==> src/rtl/ahb3lite_interconnect_slave_arbiter_if.sv <==
// Arbitration signals between the master ports and one slave-port arbiter.
// The master side drives requests and slave readiness; the slave side returns the grant.
interface ahb3lite_interconnect_slave_arbiter_if #(
    parameter int MASTERS = 3
);
    localparam int MASTER_BITS = (MASTERS > 1) ? $clog2(MASTERS) : 1;

    logic [MASTERS-1:0]        mst_req;
    logic [MASTERS-1:0][2:0]   mst_priority;
    logic [MASTERS-1:0]        mst_can_switch;
    logic                      slv_HREADY;
    logic [MASTERS-1:0]        master_granted;
    logic [MASTER_BITS-1:0]    owner_sel;
    logic                      grant_changed;

    modport master (
        output mst_req, mst_priority, mst_can_switch, slv_HREADY,
        input  master_granted, owner_sel, grant_changed
    );

    modport slave (
        input  mst_req, mst_priority, mst_can_switch, slv_HREADY,
        output master_granted, owner_sel, grant_changed
    );
endinterface

==> src/rtl/ahb3lite_interconnect_slave_arbiter.sv <==
// Per-slave-port parking arbiter: highest priority wins, round-robin among equals,
// ownership moves only when the slave is ready and the current owner allows it.
module ahb3lite_interconnect_slave_arbiter #(
    parameter int MASTERS = 3
) (
    input logic HRESETn,
    input logic HCLK,
    ahb3lite_interconnect_slave_arbiter_if.slave bus
);
    localparam int MASTER_BITS = (MASTERS > 1) ? $clog2(MASTERS) : 1;
    localparam int unsigned NM = MASTERS;

    logic [MASTER_BITS-1:0] owner;
    logic [MASTER_BITS-1:0] rr_ptr;
    logic [MASTER_BITS-1:0] next_owner;
    logic [MASTERS-1:0]     next_granted;
    logic [2:0]             max_pri;
    logic                   switch_ok;
    logic                   take;
    logic                   found;
    logic [MASTER_BITS-1:0] idx;

    always_comb begin
        switch_ok = bus.slv_HREADY & (~bus.mst_req[owner] | bus.mst_can_switch[owner]);
        take      = switch_ok & (|bus.mst_req);

        max_pri = '0;
        for (int unsigned i = 0; i < NM; i++) begin
            if (bus.mst_req[MASTER_BITS'(i)] && bus.mst_priority[MASTER_BITS'(i)] > max_pri)
                max_pri = bus.mst_priority[MASTER_BITS'(i)];
        end

        // Scan upward from the slot after the last winner; the owner only keeps
        // the grant if no other top-priority requester comes first.
        next_owner = owner;
        found      = 1'b0;
        idx        = '0;
        for (int unsigned k = 1; k <= NM; k++) begin
            idx = MASTER_BITS'((32'(rr_ptr) + k) % NM);
            if (!found && bus.mst_req[idx] && bus.mst_priority[idx] == max_pri) begin
                found      = 1'b1;
                next_owner = idx;
            end
        end

        next_granted             = '0;
        next_granted[next_owner] = 1'b1;
    end

    always_ff @(posedge HCLK or negedge HRESETn) begin
        if (!HRESETn) begin
            owner              <= '0;
            rr_ptr             <= MASTER_BITS'(NM - 1);
            bus.master_granted <= MASTERS'(1);
            bus.grant_changed  <= 1'b0;
        end else if (take) begin
            owner              <= next_owner;
            rr_ptr             <= next_owner;
            bus.master_granted <= next_granted;
            bus.grant_changed  <= (next_owner != owner);
        end else begin
            bus.grant_changed  <= 1'b0;
        end
    end

    assign bus.owner_sel = owner;
endmodule

==> src/flat_wrapper.sv <==
// flat-port wrapper written by rule: the top's interface ports become plain ports
module ahb3lite_interconnect_slave_arbiter_flat 
#(
    parameter int MASTERS = 3
)
  (HRESETn, HCLK, bus_mst_req, bus_mst_priority, bus_mst_can_switch, bus_slv_HREADY, bus_master_granted, bus_owner_sel, bus_grant_changed);
  ahb3lite_interconnect_slave_arbiter_if #(.MASTERS(MASTERS)) bus_i ();
  input logic HRESETn;
  input logic HCLK;
  input wire logic [$bits(bus_i.mst_req)-1:0] bus_mst_req;
  input wire logic [$bits(bus_i.mst_priority)-1:0] bus_mst_priority;
  input wire logic [$bits(bus_i.mst_can_switch)-1:0] bus_mst_can_switch;
  input wire logic [$bits(bus_i.slv_HREADY)-1:0] bus_slv_HREADY;
  output wire logic [$bits(bus_i.master_granted)-1:0] bus_master_granted;
  output wire logic [$bits(bus_i.owner_sel)-1:0] bus_owner_sel;
  output wire logic [$bits(bus_i.grant_changed)-1:0] bus_grant_changed;
  assign bus_i.mst_req = bus_mst_req;
  assign bus_i.mst_priority = bus_mst_priority;
  assign bus_i.mst_can_switch = bus_mst_can_switch;
  assign bus_i.slv_HREADY = bus_slv_HREADY;
  assign bus_master_granted = bus_i.master_granted;
  assign bus_owner_sel = bus_i.owner_sel;
  assign bus_grant_changed = bus_i.grant_changed;
  ahb3lite_interconnect_slave_arbiter #(.MASTERS(MASTERS)) u_core (.HRESETn(HRESETn), .HCLK(HCLK), .bus(bus_i));
endmodule
==> config.mk <==
export PLATFORM = asap7
export DESIGN_NAME = ahb3lite_interconnect_slave_arbiter_flat
export DESIGN_NICKNAME = d
export VERILOG_FILES = /design/src/rtl/ahb3lite_interconnect_slave_arbiter_if.sv /design/src/rtl/ahb3lite_interconnect_slave_arbiter.sv /design/src/flat_wrapper.sv
export SDC_FILE = /design/constraint.sdc
export NUM_CORES = 1
export LEC_CHECK = 0
export BUFFER_PORTS_ARGS = -buffer_cell BUFx4_ASAP7_75t_R
export CORE_UTILIZATION = 30
export CORNER = BC
export CTS_BUF_LIST = BUFx8_ASAP7_75t_R
export DETAILED_ROUTE_END_ITERATION = 16
export GPL_TIMING_DRIVEN = 0
export PLACE_DENSITY = 0.55
export SYNTH_ARGS = -nofsm -noshare
export SYNTH_HDL_FRONTEND = slang
export SYNTH_SLANG_ARGS = --single-unit
==> constraint.sdc <==
# times in ps, capacitances in fF
create_clock -name HCLK -period 230 [get_ports HCLK]
set_input_delay 23 -clock HCLK [delete_from_list [all_inputs] [get_ports HCLK]]
set_output_delay 23 -clock HCLK [all_outputs]
set_load 1 [all_outputs]
=== After elaboration in Yosys (flattened, before gate mapping) ===
Index checks and enable logic that the tools add are counted.

* Divide/modulo/power cells: 3
* Multiply operators: 0
* Equal/unequal tests: 4
* $lt $le $gt $ge: 9
* Multiplexer cells: 27
* $add $sub $neg: 3
* Shift-type cells: 0
* Reductions and logical operators: 12
* Bitwise logic cells: 4

{| class="wikitable"
|+ Operators with widths
! cell !! count
|-
| $mod 32x2->32 const B || 3
|-
| $bmux 3 s2 || 3
|-
| $mux 3 || 6
|-
| $lt 2x3->1 const B || 5
|-
| $bmux 1 s2 || 5
|-
| $eq 3x3->1 || 3
|-
| $logic_and 1x1->1 || 9
|-
| $mux 1 || 9
|-
| $add 2x2->3 const B || 2
|-
| $gt 3x3->1 || 2
|-
| $mux 2 || 3
|-
| $add 2x1->3 const B || 1
|-
| $gt 3x1->1 const B || 1
|-
| $reduce_or 3->1 || 1
|-
| $and 1x1->1 || 2
|-
| $demux 1 s2 || 1
|-
| $ge 2x1->1 const B || 1
|-
| $logic_not 1->1 || 2
|-
| $ne 2x2->1 || 1
|-
| $not 1->1 || 1
|-
| $or 1x1->1 || 1
|}

* Bits in latches: 0
* Bits in writable memories: 0
* Input port bits: 18
* Flip-flop bits (word level): 8
* Bits in read-only memories: 0
* Output and inout bits: 6
* Memories kept: 0

=== Logic depth before layout (Yosys ltp) ===
Gate-level depths: netlist of run 1.

* Depth in word-level cells: 24
* Mapped depth: 11

=== Worst setup path after synthesis of run 1 ===
Ideal clock, no wire load.

* Path kind: register -> register
* Start: reg u_core.rr_ptr[1]
* End: reg, netlist name u_core.bus.master_granted[2]
* Library setup time: 15.3 ps
* Clock period less this slack: 261.5 ps
* Cell stages (with the launch flop): 11
* Data required time: 214.7 ps
* Data arrival time: 246.2 ps
* Setup slack: -31.5 ps
* Buffers on the path: 2
* Path through: DFFASRHQNx1 > BUFx2 > BUFx2 > NOR2x1 > AO21x1 > AO21x1 > AO222x2 > AO21x2 > OR3x1 > OA211x2 > AOI21x1

* Cells in the longest elaborated chain, start to end: 19

{| class="wikitable"
|+ Ends and longest elaborated chain
! item !! line !! RTL
|-
| start, declared || ahb3lite_interconnect_slave_arbiter.sv:14 || <nowiki>logic [MASTER_BITS-1:0] rr_ptr;</nowiki>
|-
| start signal, assigned || ahb3lite_interconnect_slave_arbiter.sv:53 || <nowiki>rr_ptr <= MASTER_BITS'(NM - 1);</nowiki>
|-
| start signal, assigned || ahb3lite_interconnect_slave_arbiter.sv:58 || <nowiki>rr_ptr <= next_owner;</nowiki>
|-
| $add 2x1->3 || ahb3lite_interconnect_slave_arbiter.sv:39 || <nowiki>idx = MASTER_BITS'((32'(rr_ptr) + k) % NM);</nowiki>
|-
| $mod 32x2->32 || ahb3lite_interconnect_slave_arbiter.sv:39 ||
|-
| $bmux 3 s2 || ahb3lite_interconnect_slave_arbiter.sv:40 || <nowiki>if (!found && bus.mst_req[idx] && bus.mst_priority[idx] == max_pri) begin</nowiki>
|-
| $mux 3 (implied by the code) || ahb3lite_interconnect_slave_arbiter.sv:40 ||
|-
| $eq 3x3->1 || ahb3lite_interconnect_slave_arbiter.sv:40 ||
|-
| $logic_and 1x1->1 || ahb3lite_interconnect_slave_arbiter.sv:40 ||
|-
| $mux 1 || ahb3lite_interconnect_slave_arbiter.sv:40 ||
|-
| $logic_not 1->1 || ahb3lite_interconnect_slave_arbiter.sv:40 ||
|-
| $logic_and 1x1->1 (2 in a row) || ahb3lite_interconnect_slave_arbiter.sv:40 ||
|-
| $mux 1 || ahb3lite_interconnect_slave_arbiter.sv:40 ||
|-
| $logic_not 1->1 || ahb3lite_interconnect_slave_arbiter.sv:40 ||
|-
| $logic_and 1x1->1 (2 in a row) || ahb3lite_interconnect_slave_arbiter.sv:40 ||
|-
| $mux 2 (*) || ahb3lite_interconnect_slave_arbiter.sv:40 ||
|-
| $lt 2x3->1 (implied by the code) or $ge 2x1->1 (tied branches) || ahb3lite_interconnect_slave_arbiter.sv:47 || <nowiki>next_granted[next_owner] = 1'b1;</nowiki>
|-
| $logic_and 1x1->1 (implied by the code) || ahb3lite_interconnect_slave_arbiter.sv:47 ||
|-
| $mux 1 (implied by the code) || ahb3lite_interconnect_slave_arbiter.sv:47 ||
|-
| $demux 1 s2 (*) || ahb3lite_interconnect_slave_arbiter.sv:47 ||
|}

Mark *: on every way between the ends. The rest lies on a longest branch, timed or not. The select of a mux whose other input is x is not followed.
A chain may end at the register's enable or synchronous reset.

=== Worst setup path in the final report of run 1 ===
* Start: reg u_core.rr_ptr[1]
* End: reg u_core.rr_ptr[1]

* Cells in the longest elaborated chain, start to end: 15

{| class="wikitable"
|+ Ends and longest elaborated chain
! item !! line
|-
| $add 2x1->3 || ahb3lite_interconnect_slave_arbiter.sv:39
|-
| $mod 32x2->32 || ahb3lite_interconnect_slave_arbiter.sv:39
|-
| $bmux 3 s2 || ahb3lite_interconnect_slave_arbiter.sv:40
|-
| $mux 3 (implied by the code) || ahb3lite_interconnect_slave_arbiter.sv:40
|-
| $eq 3x3->1 || ahb3lite_interconnect_slave_arbiter.sv:40
|-
| $logic_and 1x1->1 || ahb3lite_interconnect_slave_arbiter.sv:40
|-
| $mux 1 || ahb3lite_interconnect_slave_arbiter.sv:40
|-
| $logic_not 1->1 || ahb3lite_interconnect_slave_arbiter.sv:40
|-
| $logic_and 1x1->1 (2 in a row) || ahb3lite_interconnect_slave_arbiter.sv:40
|-
| $mux 1 || ahb3lite_interconnect_slave_arbiter.sv:40
|-
| $logic_not 1->1 || ahb3lite_interconnect_slave_arbiter.sv:40
|-
| $logic_and 1x1->1 (2 in a row) || ahb3lite_interconnect_slave_arbiter.sv:40
|-
| $mux 2 (*) || ahb3lite_interconnect_slave_arbiter.sv:40
|}

Marks and branches as above.

==> results.py, run 1 <==
metrics = {
    "run_status": {
        "outcome": "finished with violations",
        "violations": "setup timing",
    },
    "logic_synthesis": {
        "synth_xor_area_share_pct": 0.967,
        "synth.top_cell.area_share_pct": 16.0,
        "synth_top_area_cell": "DFFASRHQNx1",
        "synth_ff_type": "DFFASRHQNx1",
        "ys_ff_latch": 7,
        "synthArstFlopShare_pct": 100,
        "syn_avg_cell_area_sq_um": 0.114,
        "seq_area_frac_synth_pct": 16.0,
        "syn-instance-count": 146,
        "synth_fa_ha_area_share_pct": 0,
        "synthSimpleGateAreaFrac_pct": 29.9,
        "synth_comb_area_leader": "compound AO/OA/AOI/OAI gates",
        "synthTopCellsByArea": "DFFASRHQNx1, AO21x1, NAND2x1, OA21x2, AND2x2",
        "yosysUniqueCellTypes": 37,
        "synth_compound_area_share_pct": 42.8,
        "syn_area_sq_um": 16.6,
        "yosys_warnings": 1,
    },
    "global_route": {
        "gr-total-overflow": 0,
        "grt.total_usage_pct": 5.00,
        "grt_pass1_vias": 1331,
        "grt_start_max_net_pins": 11,
        "grt_pass1_wl_microns": 570,
    },
    "routing": {
        "drt_iter0_drc": 43,
        "drtAntennaViolNets": 0,
        "num_vias": 1449,
        "vias_per_cell": 6.04,
        "routedWlPerCell_microns": 1.56,
        "drc": 0,
        "drt-total-wl_microns": 374,
        "dr.pass1.iters": 2,
    },
    "clock_network": {
        "clock_sinks": 7,
        "cts.reportedPaths.clkPinSlew_ps": 8,
        "cts_buffer_depth": 2,
        "htree_num_levels": 1,
        "cts_root_buf": "BUFx8",
        "tritoncts": "built",
        "cts_made_buffers": 3,
        "clk_latency_ps": 31,
    },
    "placement": {
        "dp_slack_ps": -47.3,
        "gp_congestion": 0.516,
        "dp_hpwl_microns": 292,
        "io_buffer_count": 20,
    },
    "floorplanning": {
        "start_util_pct": 30.8,
        "ioPinCount": 24,
        "coreArea_sq_um": 53.9,
        "fp.dieH_microns": 9.44,
        "dieArea_sq_um": 89.0,
        "rows": 27,
        "die_x_microns": 9.44,
    },
    "final_layout": {
        "ff_latch_area_sq_um": 2.65,
        "num-fill-cells": 299,
        "diodes": 0,
        "area_growth_pct": 37.4,
        "multiInputGateArea_sq_um": 12.4,
        "drive_gt1_share_pct": 47.8,
        "fin_nets": 205,
    },
    "worst_setup_path": {
        "critical_path_required_ps": 247,
        "crit_family": "compound AO/OA/AOI/OAI gates",
        "startpoint_type": "flop",
        "crit_chain": "BUFx6f -> INVx6 -> NAND2x1 -> OA211x2 -> AO21x1 -> AO222x2 -> AO21x2 -> OR3x1 -> OA211x2 -> AOI21x1",
        "critPathMaxStageDelay_ps": 45,
        "end_kind": "flop",
        "crit_top_cell": "OA211x2",
        "critical_path_arrival_ps": 277,
        "critical_path_class": "flop to flop",
        "critPathBufInv": 2,
        "slowest_stage": "DFFASRHQNx1",
        "critPathMaxFanout": 7,
    },
    "timing": {
        "worst_pin_slew_ps": 50.4,
        "setup_viol_count_final": 7,
        "clock_skew_ps": 0.835,
        "setup_slack_ps": -29.2,
        "period_needed_ps": 259,
        "slew_viol_final": 0,
        "max_slew_margin_pct": 84.2,
        "fmax_mhz": 3860,
        "hold_ws_ps": 2.09,
        "final-hold-violation-count": 0,
        "timing.final.crit_share_pct": 113,
        "grt_setup_unrepaired": "yes",
    },
    "pwr": {
        "p_leak_nw": 13.6,
        "power_density_nw_per_um2": 31700,
        "ir_worst_vdd_v": 0.00538,
    },
    "hold_path": {
        "min_path_type": "input pin to async pin",
    },
    "flow_run": {
        "drv_cap": 0,
    },
}
## power breakdown
| part | total, mW | switching, mW | internal [mW] | leakage, nW |
|---|---|---|---|---|
| Clock | 0.0793 | 0.0197 | 0.0597 | 0.473 |
| Combinational | 0.557 | 0.251 | 0.307 | 12.3 |
| Sequential | 0.0867 | 0.0145 | 0.0721 | 0.798 |
## synth_stat cells (all sizes together) (3+ instances only)
library cell   n
AND2           9
AND3           5
OAI21          5
AOI221         3
INV           17
OA21           9
OR3            6
OA211          6
AOI21          5
NOR2           6
NAND2         15
AO21          21
DFFASRHQN      7
BUF           10
## through the flow
| step | power [mW] | area [sq um] | instances | util (%) | setup TNS (ps) |
|---|---|---|---|---|---|
| global placement | 0.550 | 20.7 | 226 | 38.4 | -280 |
| global route | 0.747 | 22.8 | 240 | 42.3 | -245 |
| finish | 0.723 | 22.8 | 240 | 42.3 | -192 |
| detailed placement | 0.552 | 20.7 | 226 | 38.4 | -290 |
| floorplan | 0.477 | 17.1 | 152 | - | -147 |
| CTS | 0.651 | 21.6 | 232 | 40.1 | -164 |
## worst register-to-register path, stage by stage (launching register included)
cell and delay [ps]:
DFFASRHQNx1 45, BUFx6f 21, INVx6 12, NAND2x1 7, OA211x2 25, AO21x1 16
AO222x2 33, AO21x2 23, OR3x1 21, OA211x2 32, AOI21x1 12
## kinds of logic (layout without fill, tap and decap cells)
family                 after synthesis  in the layout
other                                1              7
flip-flops                           7              7
XOR/XNOR                             1              1
AO/OA/AOI/OAI                       60             60
buffers and inverters               27             61
AND/OR/NAND/NOR                     50             50
## what timing repair did
item | CTS | global route
resized for setup | 9 | 12
pin swaps | 1 | 5
setup endpoints to repair | 7 | 7
cloned | 0 | 2
hold buffers | 1 | 0
hold endpoints to repair | 7 | 0
setup buffers | 1 | 6
## routing by layer
layer	wire length [microns]	global-route usage, %	share of wire, %	up-vias
M7	0	0	0	-
M6	0	0	0	0
M5	17	1.93	4.5	0
M4	21	1.57	5.6	18
M3	194	10.3	52	55
M2	142	10.3	38	782
M1	-	-	-	594
## cell type report
| type | instances | share of cell area [%] |
|---|---|---|
| buffer | 10 | 6.01 |
| tie | 7 | 1.34 |
| inverter | 17 | 3.64 |
| sequential | 7 | 11.6 |
| timing repair buffer | 30 | 13.5 |
| clock buffer | 3 | 2.30 |
| clock inverter | 1 | 0.192 |
| tap | 54 | 6.91 |
| multi-input combinational | 111 | 54.5 |
## placed cells by master (no fill, tap or decap), types with 2 or more instances in the layout
cell type and count:
OR3x1 4, BUFx3 9, NAND3x1 2, AO222x2 2, NAND2x1 11, OA211x2 6
INVx1 16, BUFx2 3, NOR3x1 2, AO21x1 19, AND3x1 4, AO31x2 2
OAI21x1 5, OR2x2 2, NAND2x2 4, NOR2x1 5, AO32x1 2, BUFx12f 2
BUFx8 3, AND2x2 8, OA21x2 9, OR4x1 2, AO21x2 2, AOI221x1 3
TIEHIx1 7, DFFASRHQNx1 7, AOI21x1 5, BUFx6f 6, BUFx4 20
## flip-flops by register name, indices dropped and copies added (netlist names)
signal,flops
u_core.bus.owner_sel,1
u_core.bus.master_granted,3
u_core.rr_ptr,2
u_core.bus.grant_changed,1
## path summary, 6_finish.rpt
check / from / end / slack (ps) / cells after the start
worst max-delay path: u_core.rr_ptr[1] / u_core.rr_ptr[1] / -29 / 10
worst min-delay path: HRESETn / u_core.bus.owner_sel[1] / 2 / 2
worst max register to register: u_core.rr_ptr[1] / u_core.rr_ptr[1] / -29 / 10
worst min register to register: u_core.bus.master_granted[2] / u_core.bus.master_granted[2] / 40 / 1
max in group asynchronous: HRESETn / u_core.rr_ptr[1] / 210 / 2
min in group HCLK: bus_slv_HREADY / u_core.bus.owner_sel[1] / 27 / 4
Power figures use the tool's default switching activity.
==> run 2, diff against run 1 <==
PLACE_DENSITY = 0.53   (was 0.55)
clock period = 284 ps   (was 230 ps; I/O delays follow)
==> run 2 against run 1 <==
The flow now finishes without violations. Global-route usage down 0.082 points. Sequential cell count unchanged. Count of clock-buffer cells in the layout unchanged. Die area unchanged. Non-clock buffer count down 9. Sequential share of layout area up 0.92 points. Wire length down 6.7%. Hold slack better by 6.2 ps. Core utilization down 3.1 points. Critical path type unchanged.
==> results.py, run 2 (same netlist as run 1, synthesis figures left out) <==
metrics = {
    "timing": {
        "setup_viol_count_final": 0,
        "slew_viol_final": 0,
        "worst_pin_slew_ps": 53.8,
        "setup_slack_ps": 8.26,
        "clock_skew_ps": 0.490,
        "hold_ws_ps": 8.33,
        "fmax_mhz": 3630,
        "grt_setup_unrepaired": "no",
        "period_needed_ps": 276,
        "timing.final.crit_share_pct": 97.1,
        "finalSetupTns_ps": 0,
        "final-hold-violation-count": 0,
        "max_slew_margin_pct": 83.2,
    },
    "final_layout": {
        "num-fill-cells": 267,
        "final_common_cell": "BUFx4",
        "largest_reg_flops": 3,
        "final_area_sq_um": 21.1,
        "diodes": 0,
        "top_register": "u_core.bus.master_granted",
        "final_cell_mix": "BUFx4, AO21x1, INVx1, NAND2x1, OA21x2",
        "reg_top3": "u_core.bus.master_granted (3), u_core.rr_ptr (2)",
        "drive_gt1_share_pct": 42.4,
        "area_growth_pct": 27.3,
        "final_core_util_pct": 39.2,
        "fin_nets": 196,
        "layoutNonFillerInstCount": 231,
    },
    "pwr": {
        "power.share.clock_pct": 12.5,
        "p_leak_nw": 11.9,
        "power.internal_mw": 0.297,
        "power_frac_comb_pct": 73.9,
        "power_frac_seq_pct": 13.6,
        "finalPower_mw": 0.507,
        "power_density_nw_per_um2": 24000,
        "p_sw_share_pct": 41.5,
        "power.switching_mw": 0.210,
        "ir_worst_vdd_v": 0.00294,
    },
    "routing": {
        "num_vias": 1412,
        "dr.pass1.iters": 2,
        "routedWlPerCell_microns": 1.51,
        "drc": 0,
        "drt_iter0_drc": 20,
        "vias_per_cell": 6.11,
        "drt-total-wl_microns": 349,
        "drtAntennaViolNets": 0,
    },
    "clock_network": {
        "cts_root_buf": "BUFx8",
        "clock_sinks": 7,
        "cts.reportedPaths.clkPinSlew_ps": 7,
        "tritoncts": "built",
        "htree_num_levels": 1,
        "cts_made_buffers": 3,
        "cts_setup_buffers": 0,
        "clk_latency_ps": 31,
        "cts_buffer_depth": 2,
    },
    "floorplanning": {
        "dieArea_sq_um": 89.0,
        "fp.dieH_microns": 9.44,
        "start_util_pct": 30.8,
        "ioPinCount": 24,
        "die_x_microns": 9.44,
        "rows": 27,
        "coreArea_sq_um": 53.9,
    },
    "global_route": {
        "grt_pass1_vias": 1375,
        "grt_pass1_wl_microns": 578,
        "gr-total-overflow": 0,
        "grt.total_usage_pct": 4.92,
        "grt_start_max_net_pins": 11,
    },
    "worst_setup_path": {
        "startpoint_type": "flop",
        "rrSetupSlack_ps": 8,
        "critical_path_arrival_ps": 293,
        "critical_path_class": "flop to flop",
        "end_kind": "flop",
        "critical_path_required_ps": 301,
        "critPathMaxFanout": 9,
    },
    "placement": {
        "gp_congestion": 0.526,
        "dp_hpwl_microns": 288,
        "dp_slack_ps": 4.04,
        "io_buffer_count": 20,
        "dpl.cell_count": 226,
        "dpl_cell_area_sq_um": 20.5,
    },
    "hold_path": {
        "min_path_type": "input pin to async pin",
    },
    "run_status": {
        "outcome": "complete, no violations",
    },
    "flow_run": {
        "drv_cap": 0,
    },
}
## run 2: changes by cell type in the layout (fill, tap and decap cells not counted), sizes merged
| cell | delta |
|---|---|
| BUF | -9 |
## run 2: cell type report
cell class	instances	area, sq um	share of cell area [%]
Multi-Input combinational cell	111	12.2	57.8
Clock buffer	3	0.525	2.48
Sequential cell	7	2.65	12.6
Inverter	17	0.773	3.66
Tap cell	54	1.57	7.45
Buffer	10	0.919	4.35
Tie cell	7	0.306	1.45
Clock inverter	1	0.0437	0.207
Timing Repair Buffer	21	2.11	10.0
## run 2: power groups by stage
| stage | Sequential (mW) | Clock (mW) | Combinational (mW) |
|---|---|---|---|
| after CTS | 0.0690 | 0.0639 | 0.373 |
| after global placement | 0.0697 | 0 | 0.371 |
| final | 0.0689 | 0.0635 | 0.375 |
| after detailed placement | 0.0695 | 0 | 0.372 |
| after global routing | 0.0695 | 0.0654 | 0.389 |
| after floorplan | 0.0683 | 0 | 0.313 |
## run 2: final timing paths
kind	startpoint	end	cells after the start
worst max-delay path	u_core.rr_ptr[1]	u_core.bus.master_granted[2]	10
worst min-delay path	HRESETn	u_core.bus.owner_sel[1]	2
max in group asynchronous	HRESETn	u_core.rr_ptr[1]	2
worst max register to register	u_core.rr_ptr[1]	u_core.bus.master_granted[2]	10
min in group HCLK	bus_slv_HREADY	u_core.bus.owner_sel[1]	4
worst min register to register	u_core.bus.master_granted[2]	u_core.bus.master_granted[2]	1
## run 2: per-layer routing
metal  wire [microns]  part of all wire (%)  vias up  track usage [%]
M1                  -                     -      576                -
M2                135                    39      750             10.6
M3                177                    51       64             10.1
M4                 20                   5.7       22             1.06
M5                 16                   4.6        0             2.08
M6                  0                     0        0                0
M7                  0                     0        -                0
## run 2: timing repair
action,CTS,global route
endpoints found under the setup margin,0,3
hold buffers,1,0
resized for setup,0,1
endpoints found under the hold margin,7,0
## run 2: critical path: stages (launching register included)
cell and delay [ps]:
DFFASRHQNx1 37, BUFx2 25, INVx2 22, NAND2x1 8, OA211x2 25, AO21x1 16, AO222x2 33, AO21x2 26
OR3x1 21, OA211x2 33, AOI21x1 12
==> run 3, diff against run 2 <==
SETUP_SLACK_MARGIN = 10.0   (was not set)
==> run 3 against run 2 <==
Final cell count did not move. Sequential power barely moved. Critical path type unchanged. Non-clock buffer count did not move. Largest power group unchanged. Highest routed layer unchanged. Critical endpoint unchanged.
==> results.py, run 3 (same netlist as run 1, synthesis figures left out) <==
metrics = {
    "final_layout": {
        "diodes": 0,
        "fin_nets": 196,
        "final_cell_mix": "BUFx4, AO21x1, INVx1, NAND2x1, OA21x2",
        "area_growth_pct": 27.9,
        "final_common_cell": "BUFx4",
        "drive_gt1_share_pct": 42.4,
        "largest_reg_flops": 3,
        "reg_top3": "u_core.bus.master_granted (3), u_core.rr_ptr (2)",
        "num-fill-cells": 267,
        "top_register": "u_core.bus.master_granted",
    },
    "timing": {
        "clock_skew_ps": 0.484,
        "finalSetupTns_ps": 0,
        "timing.final.crit_share_pct": 94.3,
        "setup_slack_ps": 16.3,
        "grt_setup_unrepaired": "no",
        "slew_viol_final": 0,
        "period_needed_ps": 268,
        "max_slew_margin_pct": 83.2,
        "setup_viol_count_final": 0,
        "worst_pin_slew_ps": 53.7,
        "final-hold-violation-count": 0,
        "fmax_mhz": 3740,
    },
    "routing": {
        "vias_per_cell": 6.13,
        "drtAntennaViolNets": 0,
        "num_vias": 1417,
        "drt_iter0_drc": 23,
        "route.m3.wl_microns": 177,
        "drt-total-wl_microns": 349,
        "drc": 0,
        "dr.pass1.iters": 2,
        "routedWlPerCell_microns": 1.51,
        "wl_m4_microns": 20,
        "wl_m2_microns": 135,
    },
    "pwr": {
        "ir_worst_vdd_v": 0.00301,
        "p_leak_nw": 12.0,
        "power_density_nw_per_um2": 24100,
    },
    "placement": {
        "gp_congestion": 0.526,
        "dp_hpwl_microns": 288,
        "io_buffer_count": 20,
        "dp_slack_ps": 4.04,
    },
    "global_route": {
        "gr-total-overflow": 0,
        "grt_pass1_vias": 1378,
        "grt_pass1_wl_microns": 579,
        "grt.total_usage_pct": 4.92,
        "grt_start_max_net_pins": 11,
    },
    "hold_path": {
        "min_path_type": "input pin to async pin",
    },
    "worst_setup_path": {
        "crit_chain": "BUFx3 -> BUFx4f -> NOR2x1 -> AO21x1 -> AO21x1 -> AO222x2 -> AO21x2 -> OR3x1 -> OA211x2 -> AOI21x1",
        "critical_path_required_ps": 301,
        "crit_top_cell": "AO21x1",
        "slowest_stage": "DFFASRHQNx1",
        "critPathMaxStageDelay_ps": 38,
        "end_kind": "flop",
        "critical_path_arrival_ps": 285,
        "startpoint_type": "flop",
        "critical_path_class": "flop to flop",
        "critPathMaxFanout": 10,
    },
    "clock_network": {
        "cts_buffer_depth": 2,
        "cts_root_buf": "BUFx8",
        "tritoncts": "built",
        "clock_sinks": 7,
        "htree_num_levels": 1,
        "cts.reportedPaths.clkPinSlew_ps": 7,
        "cts_made_buffers": 3,
        "clk_latency_ps": 31,
        "cts_setup_buffers": 0,
    },
    "floorplanning": {
        "dieArea_sq_um": 89.0,
        "die_x_microns": 9.44,
        "rows": 27,
        "coreArea_sq_um": 53.9,
        "start_util_pct": 30.8,
        "ioPinCount": 24,
        "fp.dieH_microns": 9.44,
    },
    "run_status": {
        "outcome": "complete, no violations",
    },
    "flow_run": {
        "drv_cap": 0,
    },
}
## run 3: area by class of cell
class	instances	area (sq um)	share of cell area, %
Multi-Input combinational cell	111	12.2	57.6
Sequential cell	7	2.65	12.5
Timing Repair Buffer	21	2.11	9.97
Tap cell	54	1.57	7.42
Buffer	10	0.977	4.60
Inverter	17	0.802	3.78
Clock buffer	3	0.525	2.47
Tie cell	7	0.306	1.44
Clock inverter	1	0.0437	0.206
## run 3: final timing paths
check                                             start                            to  slack, ps  cells past startpoint
min reg2reg                u_core.bus.master_granted[2]  u_core.bus.master_granted[2]         40                      1
max                                    u_core.rr_ptr[1]  u_core.bus.master_granted[2]         16                     10
min in group HCLK                        bus_slv_HREADY       u_core.bus.owner_sel[1]         34                      4
max in group asynchronous                       HRESETn              u_core.rr_ptr[1]        258                      2
max reg2reg                            u_core.rr_ptr[1]  u_core.bus.master_granted[2]         16                     10
min                                             HRESETn       u_core.bus.owner_sel[1]          8                      2
## run 3: report_power, final
group | internal (mW) | switching [mW]
clock | 0.0483 | 0.0152
combinational | 0.194 | 0.186
sequential | 0.0584 | 0.0105
total | 0.301 | 0.212
## run 3: what timing repair did
action                                  CTS  global route
resized for setup                         2             4
hold buffers                              1             0
endpoints found under the setup margin    4             4
hold endpoints to repair                  7             0
## run 3: critical path, delay by kind of cell, from the launching register on
family / cells / cell delay [ps]
flip-flops: 1 / 38
AO/OA/AOI/OAI: 6 / 132
buffers and inverters: 2 / 44
AND/OR/NAND/NOR: 2 / 32
## run 3: stage by stage
step	util [%]	power (mW)	std cells	hold WS [ps]	area (sq um)
4_1_cts	39.2	0.508	231	8.26	21.1
3_5_place_dp	38.0	0.441	226	32.5	20.5
6_report	39.3	0.512	231	8.32	21.2
3_3_place_gp	38.0	0.440	226	32.1	20.5
2_1_floorplan	-	0.381	152	2.61	16.9
5_1_grt	39.3	0.529	231	8.56	21.2
## run 3: routing by layer
layer  GRT usage, %  vias up  share of wire [%]
M7                0        -                  0
M4             1.06       22                5.7
M6                0        0                  0
M1                -      576                  -
M2             10.6      757                 39
M5             2.08        0                4.6
M3             10.1       62                 51
